--- src/rtl/fp_pkg.sv ---
// Shared floating-point definitions: default bf16 widths, bias and canonical qNaN helpers,
// operand class encoding and sticky exception flag bit positions.
package fp_pkg;
  localparam int FP_EXP_W = 8;
  localparam int FP_MAN_W = 7;

  localparam int FLG_INVALID   = 3;
  localparam int FLG_OVERFLOW  = 2;
  localparam int FLG_UNDERFLOW = 1;
  localparam int FLG_INEXACT   = 0;

  typedef enum logic [1:0] {ZERO, NORM, INF, NAN} fp_class_e;

  function automatic int fp_bias(input int exp_w);
    return (1 << (exp_w - 1)) - 1;
  endfunction

  // Canonical quiet NaN: sign 0, exponent all ones, only the fraction MSB set.
  function automatic logic [63:0] fp_qnan(input int exp_w, input int man_w);
    return (((64'd1 << exp_w) - 64'd1) << man_w) | (64'd1 << (man_w - 1));
  endfunction
endpackage

--- src/rtl/fp_mul_round.sv ---
// Normalise, round (FPMUL_RNE_EN: nearest-even, else truncate), range check and pack.
// Latency: combinational, no state.
// Backpressure: none; the enclosing pipeline registers the result and stalls around it.
module fp_mul_round import fp_pkg::*; #(
  parameter int EXP_W = FP_EXP_W,
  parameter int MAN_W = FP_MAN_W,
  localparam int W  = 1 + EXP_W + MAN_W,
  localparam int PW = 2 * (MAN_W + 1),
  localparam int EW = EXP_W + 2
) (
  input  fp_class_e            i_cls,
  input  logic                 i_sign,
  input  logic                 i_invalid,
  input  logic signed [EW-1:0] i_exp,
  input  logic [PW-1:0]        i_prod,
  output logic [W-1:0]         o_p,
  output logic [3:0]           o_flags
);
  localparam logic [63:0]          QNAN64   = fp_qnan(EXP_W, MAN_W);
  localparam logic signed [EW-1:0] EXP_MAX  = EW'((1 << EXP_W) - 1);
  localparam logic signed [EW-1:0] EXP_ZERO = '0;

  logic [PW-2:0]        w_norm;
  logic signed [EW-1:0] w_exp_n;
  logic [MAN_W-1:0]     w_frac;
  logic                 w_g;
  logic                 w_r;
  logic                 w_s;
  logic                 w_inexact;
  logic [MAN_W-1:0]     w_frac_r;
  logic signed [EW-1:0] w_exp_r;

  // Leading one dropped: w_norm is the stored fraction followed by every bit below it.
  assign w_norm    = i_prod[PW-1] ? i_prod[PW-2:0] : {i_prod[PW-3:0], 1'b0};
  assign w_exp_n   = i_prod[PW-1] ? i_exp + EW'(1) : i_exp;
  assign w_frac    = w_norm[PW-2 -: MAN_W];
  assign w_g       = w_norm[MAN_W];
  assign w_r       = w_norm[MAN_W-1];
  assign w_s       = |w_norm[MAN_W-2:0];
  assign w_inexact = w_g | w_r | w_s;

`ifdef FPMUL_RNE_EN
  logic [MAN_W:0] w_frac_inc;
  logic           w_up;

  assign w_up       = w_g & (w_r | w_s | w_frac[0]);
  assign w_frac_inc = {1'b0, w_frac} + {{MAN_W{1'b0}}, w_up};
  // A carry out leaves the fraction at zero (mantissa 1.0); only the exponent moves.
  assign w_frac_r   = w_frac_inc[MAN_W-1:0];
  assign w_exp_r    = w_exp_n + $signed(EW'({1'b0, w_frac_inc[MAN_W]}));
`else
  assign w_frac_r   = w_frac;
  assign w_exp_r    = w_exp_n;
`endif

  always_comb begin
    o_p     = '0;
    o_flags = '0;
    unique case (i_cls)
      NAN:  o_p = QNAN64[W-1:0];
      INF:  o_p = {i_sign, {EXP_W{1'b1}}, {MAN_W{1'b0}}};
      ZERO: o_p = {i_sign, {(W-1){1'b0}}};
      default: begin
        if (w_exp_r >= EXP_MAX) begin
          o_p = {i_sign, {EXP_W{1'b1}}, {MAN_W{1'b0}}};
          o_flags[FLG_OVERFLOW] = 1'b1;
          o_flags[FLG_INEXACT]  = 1'b1;
        end else if (w_exp_r <= EXP_ZERO) begin
          // Product of two normals is never exactly zero, so flushing is always inexact.
          o_p = {i_sign, {(W-1){1'b0}}};
          o_flags[FLG_UNDERFLOW] = 1'b1;
          o_flags[FLG_INEXACT]   = 1'b1;
        end else begin
          o_p = {i_sign, w_exp_r[EXP_W-1:0], w_frac_r};
          o_flags[FLG_INEXACT] = w_inexact;
        end
      end
    endcase
    o_flags[FLG_INVALID] = i_invalid;
  end
endmodule

--- src/rtl/fp_mul_pipe.sv ---
// 3-stage pipelined FP multiplier (unpack/exp sum, mantissa product, round/pack), sticky flags, tag sideband.
// Latency: 3 cycles handshake-to-result, 1 result per cycle; FPMUL_RNE_EN selects round-to-nearest-even.
// Backpressure: the whole pipe advances only when the output register is empty or accepted; in_ready = advance.
module fp_mul_pipe import fp_pkg::*; #(
  parameter int EXP_W = FP_EXP_W,
  parameter int MAN_W = FP_MAN_W,
  parameter int TAG_W = 4,
  localparam int W  = 1 + EXP_W + MAN_W,
  localparam int PW = 2 * (MAN_W + 1),
  localparam int EW = EXP_W + 2
) (
  input  logic             clk,
  input  logic             rst,
  input  logic             in_valid,
  output logic             in_ready,
  input  logic [W-1:0]     in_a,
  input  logic [W-1:0]     in_b,
  input  logic [TAG_W-1:0] in_tag,
  output logic             out_valid,
  input  logic             out_ready,
  output logic [W-1:0]     out_p,
  output logic [TAG_W-1:0] out_tag,
  output logic [3:0]       flags,
  input  logic             clr_flags
);
  function automatic fp_class_e classify(input logic [EXP_W-1:0] e, input logic [MAN_W-1:0] f);
    if (&e) return (|f) ? NAN : INF;
    if (e == '0) return ZERO;
    return NORM;
  endfunction

  logic                 w_advance;
  logic                 w_out_hs;
  fp_class_e            w_a_cls;
  fp_class_e            w_b_cls;
  fp_class_e            w_cls;
  logic                 w_invalid;
  logic signed [EW-1:0] w_exp_sum;
  logic [W-1:0]         w_rnd_p;
  logic [3:0]           w_rnd_flags;

  logic                 r_s1_vld;
  fp_class_e            r_s1_cls;
  logic                 r_s1_inv;
  logic                 r_s1_sign;
  logic signed [EW-1:0] r_s1_exp;
  logic [MAN_W:0]       r_s1_ma;
  logic [MAN_W:0]       r_s1_mb;
  logic [TAG_W-1:0]     r_s1_tag;

  logic                 r_s2_vld;
  fp_class_e            r_s2_cls;
  logic                 r_s2_inv;
  logic                 r_s2_sign;
  logic signed [EW-1:0] r_s2_exp;
  logic [PW-1:0]        r_s2_prod;
  logic [TAG_W-1:0]     r_s2_tag;

  logic                 r_out_vld;
  logic [W-1:0]         r_out_p;
  logic [TAG_W-1:0]     r_out_tag;
  logic [3:0]           r_out_flags;
  logic [3:0]           r_flags;

  assign w_advance = out_ready | ~r_out_vld;
  assign w_out_hs  = r_out_vld & out_ready;
  assign in_ready  = w_advance;
  assign out_valid = r_out_vld;
  assign out_p     = r_out_p;
  assign out_tag   = r_out_tag;
  assign flags     = r_flags;

  assign w_a_cls   = classify(in_a[W-2 -: EXP_W], in_a[MAN_W-1:0]);
  assign w_b_cls   = classify(in_b[W-2 -: EXP_W], in_b[MAN_W-1:0]);
  assign w_exp_sum = $signed({2'b00, in_a[W-2 -: EXP_W]}) + $signed({2'b00, in_b[W-2 -: EXP_W]})
                   - EW'(fp_bias(EXP_W));

  // Special cases resolved up front so later stages only carry a result class.
  always_comb begin
    w_cls     = NORM;
    w_invalid = 1'b0;
    if (w_a_cls == NAN || w_b_cls == NAN) begin
      w_cls = NAN;
    end else if ((w_a_cls == INF && w_b_cls == ZERO) || (w_a_cls == ZERO && w_b_cls == INF)) begin
      w_cls     = NAN;
      w_invalid = 1'b1;
    end else if (w_a_cls == INF || w_b_cls == INF) begin
      w_cls = INF;
    end else if (w_a_cls == ZERO || w_b_cls == ZERO) begin
      w_cls = ZERO;
    end
  end

  always_ff @(posedge clk) begin
    if (w_advance) begin
      r_s1_cls  <= w_cls;
      r_s1_inv  <= w_invalid;
      r_s1_sign <= in_a[W-1] ^ in_b[W-1];
      r_s1_exp  <= w_exp_sum;
      r_s1_ma   <= {1'b1, in_a[MAN_W-1:0]};
      r_s1_mb   <= {1'b1, in_b[MAN_W-1:0]};
      r_s1_tag  <= in_tag;

      r_s2_cls  <= r_s1_cls;
      r_s2_inv  <= r_s1_inv;
      r_s2_sign <= r_s1_sign;
      r_s2_exp  <= r_s1_exp;
      r_s2_prod <= PW'(r_s1_ma) * PW'(r_s1_mb);
      r_s2_tag  <= r_s1_tag;
    end
  end

  fp_mul_round #(
    .EXP_W (EXP_W),
    .MAN_W (MAN_W)
  ) u_round (
    .i_cls     (r_s2_cls),
    .i_sign    (r_s2_sign),
    .i_invalid (r_s2_inv),
    .i_exp     (r_s2_exp),
    .i_prod    (r_s2_prod),
    .o_p       (w_rnd_p),
    .o_flags   (w_rnd_flags)
  );

  always_ff @(posedge clk) begin
    if (rst) begin
      r_s1_vld    <= 1'b0;
      r_s2_vld    <= 1'b0;
      r_out_vld   <= 1'b0;
      r_out_p     <= '0;
      r_out_tag   <= '0;
      r_out_flags <= '0;
      r_flags     <= '0;
    end else begin
      if (w_advance) begin
        r_s1_vld  <= in_valid;
        r_s2_vld  <= r_s1_vld;
        r_out_vld <= r_s2_vld;
        if (r_s2_vld) begin
          r_out_p     <= w_rnd_p;
          r_out_tag   <= r_s2_tag;
          r_out_flags <= w_rnd_flags;
        end
      end
      // A flag raised by this cycle's handshake survives a simultaneous clear.
      r_flags <= (clr_flags ? 4'b0000 : r_flags) | (w_out_hs ? r_out_flags : 4'b0000);
    end
  end
endmodule

--- config.mk ---
export PLATFORM = asap7
export DESIGN_NAME = fp_mul_pipe
export DESIGN_NICKNAME = d
export VERILOG_FILES = /design/src/rtl/fp_pkg.sv /design/src/rtl/fp_mul_round.sv /design/src/rtl/fp_mul_pipe.sv
export SDC_FILE = /design/constraint.sdc
export NUM_CORES = 1
export LEC_CHECK = 0
export BUFFER_PORTS_ARGS = -buffer_cell BUFx3_ASAP7_75t_R
export CORE_ASPECT_RATIO = 0.8
export CORE_MARGIN = 2
export CORE_UTILIZATION = 54
export CORNER = TC
export CTS_CLUSTER_DIAMETER = 10
export DETAILED_ROUTE_END_ITERATION = 16
export GPL_ROUTABILITY_DRIVEN = 1
export GPL_TIMING_DRIVEN = 0
export PLACE_DENSITY = 0.78
export SETUP_SLACK_MARGIN = 15.0
export SYNTH_ARGS = -nofsm -noshare
export SYNTH_HDL_FRONTEND = slang
export SYNTH_SLANG_ARGS = --single-unit
--- constraint.sdc ---
# times in ps, capacitances in fF
create_clock -name clk -period 594 [get_ports clk]
set_clock_uncertainty 5 [all_clocks]
set_input_delay 29.7 -clock clk [delete_from_list [all_inputs] [get_ports clk]]
set_output_delay 29.7 -clock clk [all_outputs]
set_load 1 [all_outputs]
# --- Word level (Yosys, flattened, before mapping) ---
# Index checks and enable logic that the tools add are counted.
totals:
  input_bits: 41
  reg_bits: 97
  wordCells: 92
  output_inout_bits: 26
classes:
  n_eq_ne: 6
  n_lt_le_gt_ge: 2
  reduce_logical: 20
  n_mul: 1
  bitwise_logic: 7
  n_mux: 32
  add_sub_neg: 3
ops:
  columns: ["cell", "n"]
  rows:
  - ["$pmux 16 s3", 1]
  - ["$mux 15", 3]
  - ["$logic_not 8->1", 2]
  - ["$mul 8x8->16", 1]
  - ["$mux 1", 16]
  - ["$mux 2", 8]
  - ["$reduce_and 8->1", 2]
  - ["$reduce_or 7->1", 2]
  - ["$eq 2x2->1 const B", 6]
  - ["$add 10x2->10 const B", 1]
  - ["$ge 10x9->1 const B", 1]
  - ["$le 10x1->1 const B", 1]
  - ["$mux 10", 1]
  - ["$sub 9x7->10 const B", 1]
  - ["$add 8x8->9", 1]
  - ["$mux 4", 2]
  - ["$logic_not 2->1", 3]
  - ["$reduce_or 3->1", 2]
  - ["$reduce_or 6->1", 1]
  - ["$logic_or 1x1->1", 4]
  - ["$or 4x4->4", 1]
  - ["$mux 3", 1]
  - ["$or 1x1->1", 3]
  - ["$logic_and 1x1->1", 2]
  - ["5 further kinds", 5]

# --- Longest topological paths before layout ---
# Gate-level depths: netlist (run 1).
depth:
  depth_word: 10
  depth_mapped: 20
  ltp_nobuf: 19

# --- Modules after synthesis ---
# From an unflattened synthesis (run 1), not the netlist that was laid out.
unflattened:
  hier_cells: 802
  area_unflattened_um2: 98.546
by_module_without_submodules:
  columns: ["mod", "cells_per_inst", "instances", "seq_area_each_um2", "area_each_um2"]
  rows:
  - ["fp_mul_pipe", 710, 1, 28.285, 89.040]
  - ["fp_mul_round", 92, 1, 0.000, 9.506]

# --- Least setup slack after synthesis (run 1) ---
# No wires, ideal clock.
synth_path:
  path_kind: "register -> register"
  from: "register r_s1_mb[5]"
  to: "register r_s2_prod[14]"
  t_arrival_ps: 649.6
  setup_time_ps: 20.9
  required_time_ps: 568.1
  synth_period_minus_slack_ps: 675.5
  path_buffers: 1
  path_stages_with_launch: 15
  slack_ps: -81.5
  cell_sequence: "DFFHQNx1 > BUFx2 > NOR2x1 > FAx1 > FAx1 > FAx1 > INVx1 > FAx1 > OA211x2 > AOI21x1 > NAND3x1 > AOI21x1 > AO22x1 > OR4x1 > AND5x1"
synth_between:
  elab_chain_cells: 1
synth_lines:
  columns: ["item", "line_no", "source"]
  rows:
  - ["from (decl)", "fp_mul_pipe.sv:48", "logic [MAN_W:0] r_s1_mb;"]
  - ["from (signal assigned)", "fp_mul_pipe.sv:101", "r_s1_mb <= {1'b1, in_b[MAN_W-1:0]};"]
  - ["$mul 8x8->16", "fp_mul_pipe.sv:108", "r_s2_prod <= PW'(r_s1_ma) * PW'(r_s1_mb);"]
  - ["to (signal assigned)", "fp_mul_pipe.sv:108", null]
  - ["to (decl)", "fp_mul_pipe.sv:56", "logic [PW-1:0] r_s2_prod;"]
# Every way passes these cells.
# A chain may end at the register's enable or synchronous reset.

# --- Worst setup path after layout (run 1) ---
layout_path:
  from: "register r_s1_mb[6]"
  to: "register r_s2_prod[14]"
# The elaborated chain is that of the path after synthesis.

==> results of run 1 <==
==> registers in the layout (all words and copies together), names as in the netlist, 7 cells and up <==
| register | count |
|---|---|
| r_s2_prod | 16 |
| r_s1_ma | 7 |
| out_p | 16 |
| r_s1_exp | 10 |
| r_s1_mb | 7 |
| r_s2_exp | 10 |
==> routing by layer <==
layer / wire (um) / global-route usage / vias up
M1: - / - / 2611
M4: 223 / 0.03131 / 41
M5: 35 / 0.01190 / 0
M3: 953 / 0.1678 / 395
M7: 0 / 0 / -
M6: 0 / 0 / 0
M2: 741 / 0.1886 / 3665
==> power by group through the flow <==
stage          clock network [mW]  logic (mW)  registers, mW
4_1_cts                     0.125       0.505          0.281
3_5_place_dp                    0       0.453          0.291
6_report                    0.125       0.514          0.281
2_1_floorplan                   0       0.404          0.286
3_3_place_gp                    0       0.445          0.290
5_1_grt                     0.131       0.536          0.284
==> worst min path at each step <==
stage	start	endpoint	slack (ps)
CTS	in_b[14]	r_s1_exp[8]$_DFFE_PP_	0.9
global placement	r_s2_prod[0]$_DFFE_PP_	r_s2_prod[0]$_DFFE_PP_	46
global route	in_b[7]	r_s1_exp[0]$_DFFE_PP_	0.03
detailed placement	r_s2_prod[0]$_DFFE_PP_	r_s2_prod[0]$_DFFE_PP_	47
finish	in_b[14]	r_s1_exp[8]$_DFFE_PP_	3
floorplan	in_a[0]	r_s1_ma[0]$_DFFE_PP_	33
==> metrics by stage <==
step           instance area [um^2]  instances  total power, mW  worst slack, ps  TNS (ps)
6_report                      110.8        979           0.9201           -51.34    -205.8
5_1_grt                       110.8        979           0.9500           -72.16    -341.0
4_1_cts                       110.4        975           0.9109           -45.47    -160.2
3_5_place_dp                  100.8        872           0.7433           -135.7    -641.5
3_3_place_gp                  100.8        872           0.7349           -121.3    -555.1
2_1_floorplan                 92.73        724           0.6902           -55.92    -194.9
==> cells by family after synthesis <==
group                    count (synthesis)
XOR/XNOR                                53
flip-flops                              97
AND/OR/NAND/NOR                        231
buffers and inverters                  136
AO/OA/AOI/OAI                          155
adder cells (fa/ha/maj)                 52
==> cell usage after synthesis, types with 6 or more instances <==
library cell / instances / share of area
MAJx2: 12 / 0.017
OAI22x1: 12 / 0.019
NAND3x1: 6 / 0.010
BUFx2: 38 / 0.030
AOI21x1: 27 / 0.034
OA21x2: 25 / 0.028
OR4x1: 12 / 0.013
XNOR2x2: 27 / 0.047
AND2x2: 53 / 0.050
AND4x1: 7 / 0.0078
FAx1: 40 / 0.089
XOR2x2: 26 / 0.045
AO21x1: 49 / 0.047
OAI21x1: 12 / 0.015
OA211x2: 12 / 0.015
OR2x2: 23 / 0.022
AND3x1: 6 / 0.0057
NOR2x1: 70 / 0.067
DFFHQNx1: 97 / 0.31
OR3x1: 19 / 0.018
NAND2x1: 26 / 0.025
INVx1: 96 / 0.046
==> worst max-delay path, cell delays in order (launching register included) <==
cell	delay (ps)
DFFHQNx1	63
BUFx6f	25
NOR2x1	16
FAx1	68
FAx1	82
FAx1	78
INVx1	28
FAx1	58
BUFx3	27
OA222x2	34
OAI21x1	15
NAND3x1	24
AOI21x1	19
AO22x2	33
NAND3x1	15
AND5x1	39
==> timing repair <==
action,in CTS,in global routing
hold buffers,45,1
setup endpoints to repair,8,8
pin swaps,33,15
hold endpoints to repair,28,1
setup buffers,43,3
gates resized for setup,15,1
==> final cells by class <==
cell class	instances	area, um^2
clock inverter	2	0.1895
tap	84	2.449
fill	808	53.90
buffer	40	3.776
timing repair buffer	156	13.21
sequential	97	28.30
inverter	96	4.214
multi-input combinational	491	56.89
clock buffer	13	1.793
==> flow_metrics.env, run 1 <==
export IMPL_pwr_share_comb=0.558
export IMPL_via_per_inst=6.856
export IMPL_crit_end="r_s2_prod[14]$_DFFE_PP_"
export IMPL_routabilityCongestion=0.5907
export IMPL_timing_rr_end="r_s2_prod[14]$_DFFE_PP_"
export IMPL_post_route_period_util=1.086
export IMPL_dr_first_iter_drc_count=139
export IMPL_syn_area_per_cell_um2=0.1271
export IMPL_startpoint="r_s1_mb[6]$_DFFE_PP_"
export IMPL_clockRootBuffer="BUFx4"
export IMPL_via_count=6712
export IMPL_cp_data_arrival_time_ps=695
export IMPL_hold_path_class="in2reg"
export IMPL_ys_types=35
export IMPL_pwr_share_seq=0.306
export IMPL_grt_pass1_wl_um=3174
export IMPL_status="finished with violations"
export IMPL_p_leak_nw=96.11
export IMPL_period_needed_ps=645.3
export IMPL_numCtsBuffers=9
export IMPL_r2r_start="r_s1_mb[6]$_DFFE_PP_"
export IMPL_grt_pass1_vias=6444
export IMPL_die_area_um2=291.5
export IMPL_drv_slew=0
export IMPL_powerDensity_nw_per_um2=8303
export IMPL_ios=67
export IMPL_clkSlewWorstSetupHoldPaths_ps=30
export IMPL_wire_per_inst_um=1.995
export IMPL_cts_tree="built"
export IMPL_diodes=0
export IMPL_cts_sinks=97
export IMPL_start_util=0.5588
export IMPL_port_buffers=64
export IMPL_fin_util=0.6728
export IMPL_synth_ff_latch_count=97
export IMPL_synth_compound_area_share=0.1864
export IMPL_pwr_share_clk=0.136
export IMPL_synthAdderAreaFrac=0.1058
export IMPL_drt_wl_total_um=1953
export IMPL_drive_gt1_frac=0.4469
export IMPL_hold_violations=0
export IMPL_hold_path_cell_count=4
export IMPL_setup_ws_ps=-51.34
export IMPL_core_region_area_um2=164.7
export IMPL_rows=42
export IMPL_end_kind="flip-flop"
export IMPL_area_growth_pct=20.40
export IMPL_power_internal_mw=0.5961
export IMPL_synthCells=724
export IMPL_synthFlopType="DFFHQNx1"
export IMPL_timing_fmax_mhz=1550
export IMPL_route_detailed_drc=0
export IMPL_p_switching_mw=0.3239
export IMPL_cp_required_ps=644
export IMPL_sw_frac_of_total=0.3521
export IMPL_die_h_um=15.68
export IMPL_path_class="reg2reg"
export IMPL_syn_area_um2=92.04
export IMPL_dp_hpwl_um=1494
export IMPL_layout_common_cells="BUFx3, DFFHQNx1, INVx1"
export IMPL_fp_dieW_um=18.60
export IMPL_rsz0062_at_grt="yes"
export IMPL_synth_simple_area_share=0.2305
export IMPL_syn_num_nets=805
export IMPL_setup_viol=5
export IMPL_yosys_area_share_xor_xnor=0.09235
export IMPL_cts_max_level=3
export IMPL_grt_overflow=0
export IMPL_async_flop_share=0
export IMPL_nNetsFinal=972
export IMPL_grt_total_usage=0.08254
export IMPL_crit_path_max_fanout=4
export IMPL_rr_worst_depth=15
export IMPL_ir_worst_vdd_v=0.003123
export IMPL_ys_seq_area_frac=0.3073
export IMPL_relSlewSlack=0.5706
export IMPL_violations="setup timing"
export IMPL_synth_comb_area_leader="simple AND/OR/NAND/NOR gates"
export IMPL_final_common_cell="BUFx3"
export IMPL_dr_pass1_iters=4
export IMPL_worst_hold_slack_ps=2.909
export IMPL_start_kind="flip-flop"
export IMPL_yosysWarnings=1
export IMPL_worst_slew_pin_slew_ps=137.4
export IMPL_antenna_left=0
export IMPL_r2r_setup_slack_ps=-51
export IMPL_insertion_delay_ps=68
export IMPL_cts_buffer_depth=2
export IMPL_grt_max_degree=16
export IMPL_maxCapViolCount=0
No activity file was read; power rests on OpenSTA's default activity.
==> run 2: changes to the inputs <==
- PLACE_DENSITY: 0.78 -> 0.76
==> flow_metrics.env, run 2 (same netlist as run 1, synthesis figures left out) <==
export IMPL_cp_slowest_stage_delay_ps=86
export IMPL_clkSlewWorstSetupHoldPaths_ps=31
export IMPL_powerDensity_nw_per_um2=8213
export IMPL_post_route_period_util=1.088
export IMPL_finalSetupTns_ps=-227.3
export IMPL_grt_pass1_vias=6334
export IMPL_timing_fmax_mhz=1547
export IMPL_start_util=0.5588
export IMPL_rows=42
export IMPL_hold_path_class="in2reg"
export IMPL_path_class="reg2reg"
export IMPL_worst_hold_slack_ps=1.727
export IMPL_cts_buffer_depth=2
export IMPL_diodes=0
export IMPL_rsz0062_at_grt="yes"
export IMPL_drt_wl_total_um=1936
export IMPL_setup_ws_ps=-52.51
export IMPL_crit_path_max_fanout=4
export IMPL_grtUsagem2=0.1916
export IMPL_grt_max_degree=16
export IMPL_die_h_um=15.68
export IMPL_drv_slew=0
export IMPL_status="finished with violations"
export IMPL_gr_max_usage_layer="M2"
export IMPL_port_buffers=64
export IMPL_path_cells="BUFx6f, BUFx6f, BUFx6f, NOR2x2, FAx1, INVx1, FAx1, FAx1, FAx1, MAJx2, MAJx2, MAJx2, AOI221x1, MAJx2, XNOR2x2, AO21x1"
export IMPL_dp_hpwl_um=1481
export IMPL_numCtsBuffers=9
export IMPL_fp_dieW_um=18.60
export IMPL_violations="setup timing"
export IMPL_route_detailed_drc=0
export IMPL_dr_pass1_iters=4
export IMPL_period_needed_ps=646.5
export IMPL_grt_overflow=0
export IMPL_crit_family="adder cells"
export IMPL_p_leak_nw=95.70
export IMPL_crit_buf_inv=4
export IMPL_die_area_um2=291.5
export IMPL_grt_pass1_wl_um=3100
export IMPL_start_kind="flip-flop"
export IMPL_cp_required_ps=652
export IMPL_via_count=6778
export IMPL_setup_viol=5
export IMPL_wire_per_inst_um=1.973
export IMPL_antenna_left=0
export IMPL_cts_sinks=97
export IMPL_nNetsFinal=973
export IMPL_layout_common_cells="BUFx3, DFFHQNx1, INVx1"
export IMPL_maxCapViolCount=0
export IMPL_worst_slew_pin_slew_ps=132.0
export IMPL_relSlewSlack=0.5875
export IMPL_fin_area_um2=110.9
export IMPL_gr_usage_m3=0.1548
export IMPL_insertion_delay_ps=69
export IMPL_core_region_area_um2=164.7
export IMPL_routabilityCongestion=0.5824
export IMPL_via_per_inst=6.909
export IMPL_global_route_usage_m4=0.02997
export IMPL_r2r_setup_slack_ps=-53
export IMPL_cp_data_arrival_time_ps=704
export IMPL_ios=67
export IMPL_end_kind="flip-flop"
export IMPL_cp_slowest_cell="FAx1"
export IMPL_area_growth_pct=20.50
export IMPL_dr_first_iter_drc_count=161
export IMPL_drive_gt1_frac=0.4493
export IMPL_cts_max_level=3
export IMPL_grt_total_usage=0.08041
export IMPL_hold_violations=0
export IMPL_cts_tree="built"
export IMPL_clockRootBuffer="BUFx4"
export IMPL_ir_worst_vdd_v=0.003102
export IMPL_place_area_um2=100.8
export IMPL_place_ws_ps=-138.5
export IMPL_final_common_cell="BUFx3"
==> run 2: tightest hold or removal path: cells and delay by family <==
kind | cells | cell delay, ps
AO/OA/AOI/OAI | 2 | 28
buffers and inverters | 1 | 17
AND/OR/NAND/NOR | 1 | 17
==> run 2: area by class of cell <==
cell class                 instances  area [um^2]
sequential                        97        28.30
clock buffer                      14        1.633
timing repair buffer             157        13.34
clock inverter                     2       0.3937
fill                             824        53.81
inverter                          96        4.228
multi-input combinational        491        56.89
tap                               84        2.449
buffer                            40        3.674
==> run 2: what timing repair did <==
item                                    CTS  global route
hold endpoints to repair                 28             1
endpoints found under the setup margin    8             9
hold buffers                             45             1
setup buffers                            37             9
pin swaps                                27            20
cloned                                    0             1
gates resized for setup                   8             7
==> run 2: final timing paths <==
kind                                   to  cells past startpoint                  start
hold reg to reg     r_s2_exp[2]$_DFFE_PP_                      1  r_s1_exp[2]$_DFFE_PP_
setup / recovery  r_s2_prod[13]$_DFFE_PP_                     16   r_s1_mb[2]$_DFFE_PP_
hold / removal      r_s1_exp[8]$_DFFE_PP_                      4               in_b[14]
setup reg to reg  r_s2_prod[13]$_DFFE_PP_                     16   r_s1_mb[2]$_DFFE_PP_
==> run 2: report_power, final <==
part,switching [mW],internal [mW],leakage [nW]
clock network,0.0650,0.0511,2.25
registers,0.0304,0.251,22.0
logic,0.226,0.287,71.4
total,0.321,0.590,95.7
==> run 2: metal layers <==
| metal | wire, um | share of wire |
|---|---|---|
| M2 | 756 | 0.39 |
| M3 | 904 | 0.47 |
| M4 | 232 | 0.12 |
| M5 | 43 | 0.022 |
| M6 | 0 | 0 |
| M7 | 0 | 0 |
==> run 2: metrics by stage <==
step	utilization	instances	power [mW]
after global routing	0.6733	981	0.9420
after detailed placement	0.6118	872	0.7434
after floorplan	-	724	0.6902
after CTS	0.6661	970	0.8990
final	0.6733	981	0.9109
after global placement	0.6118	872	0.7356
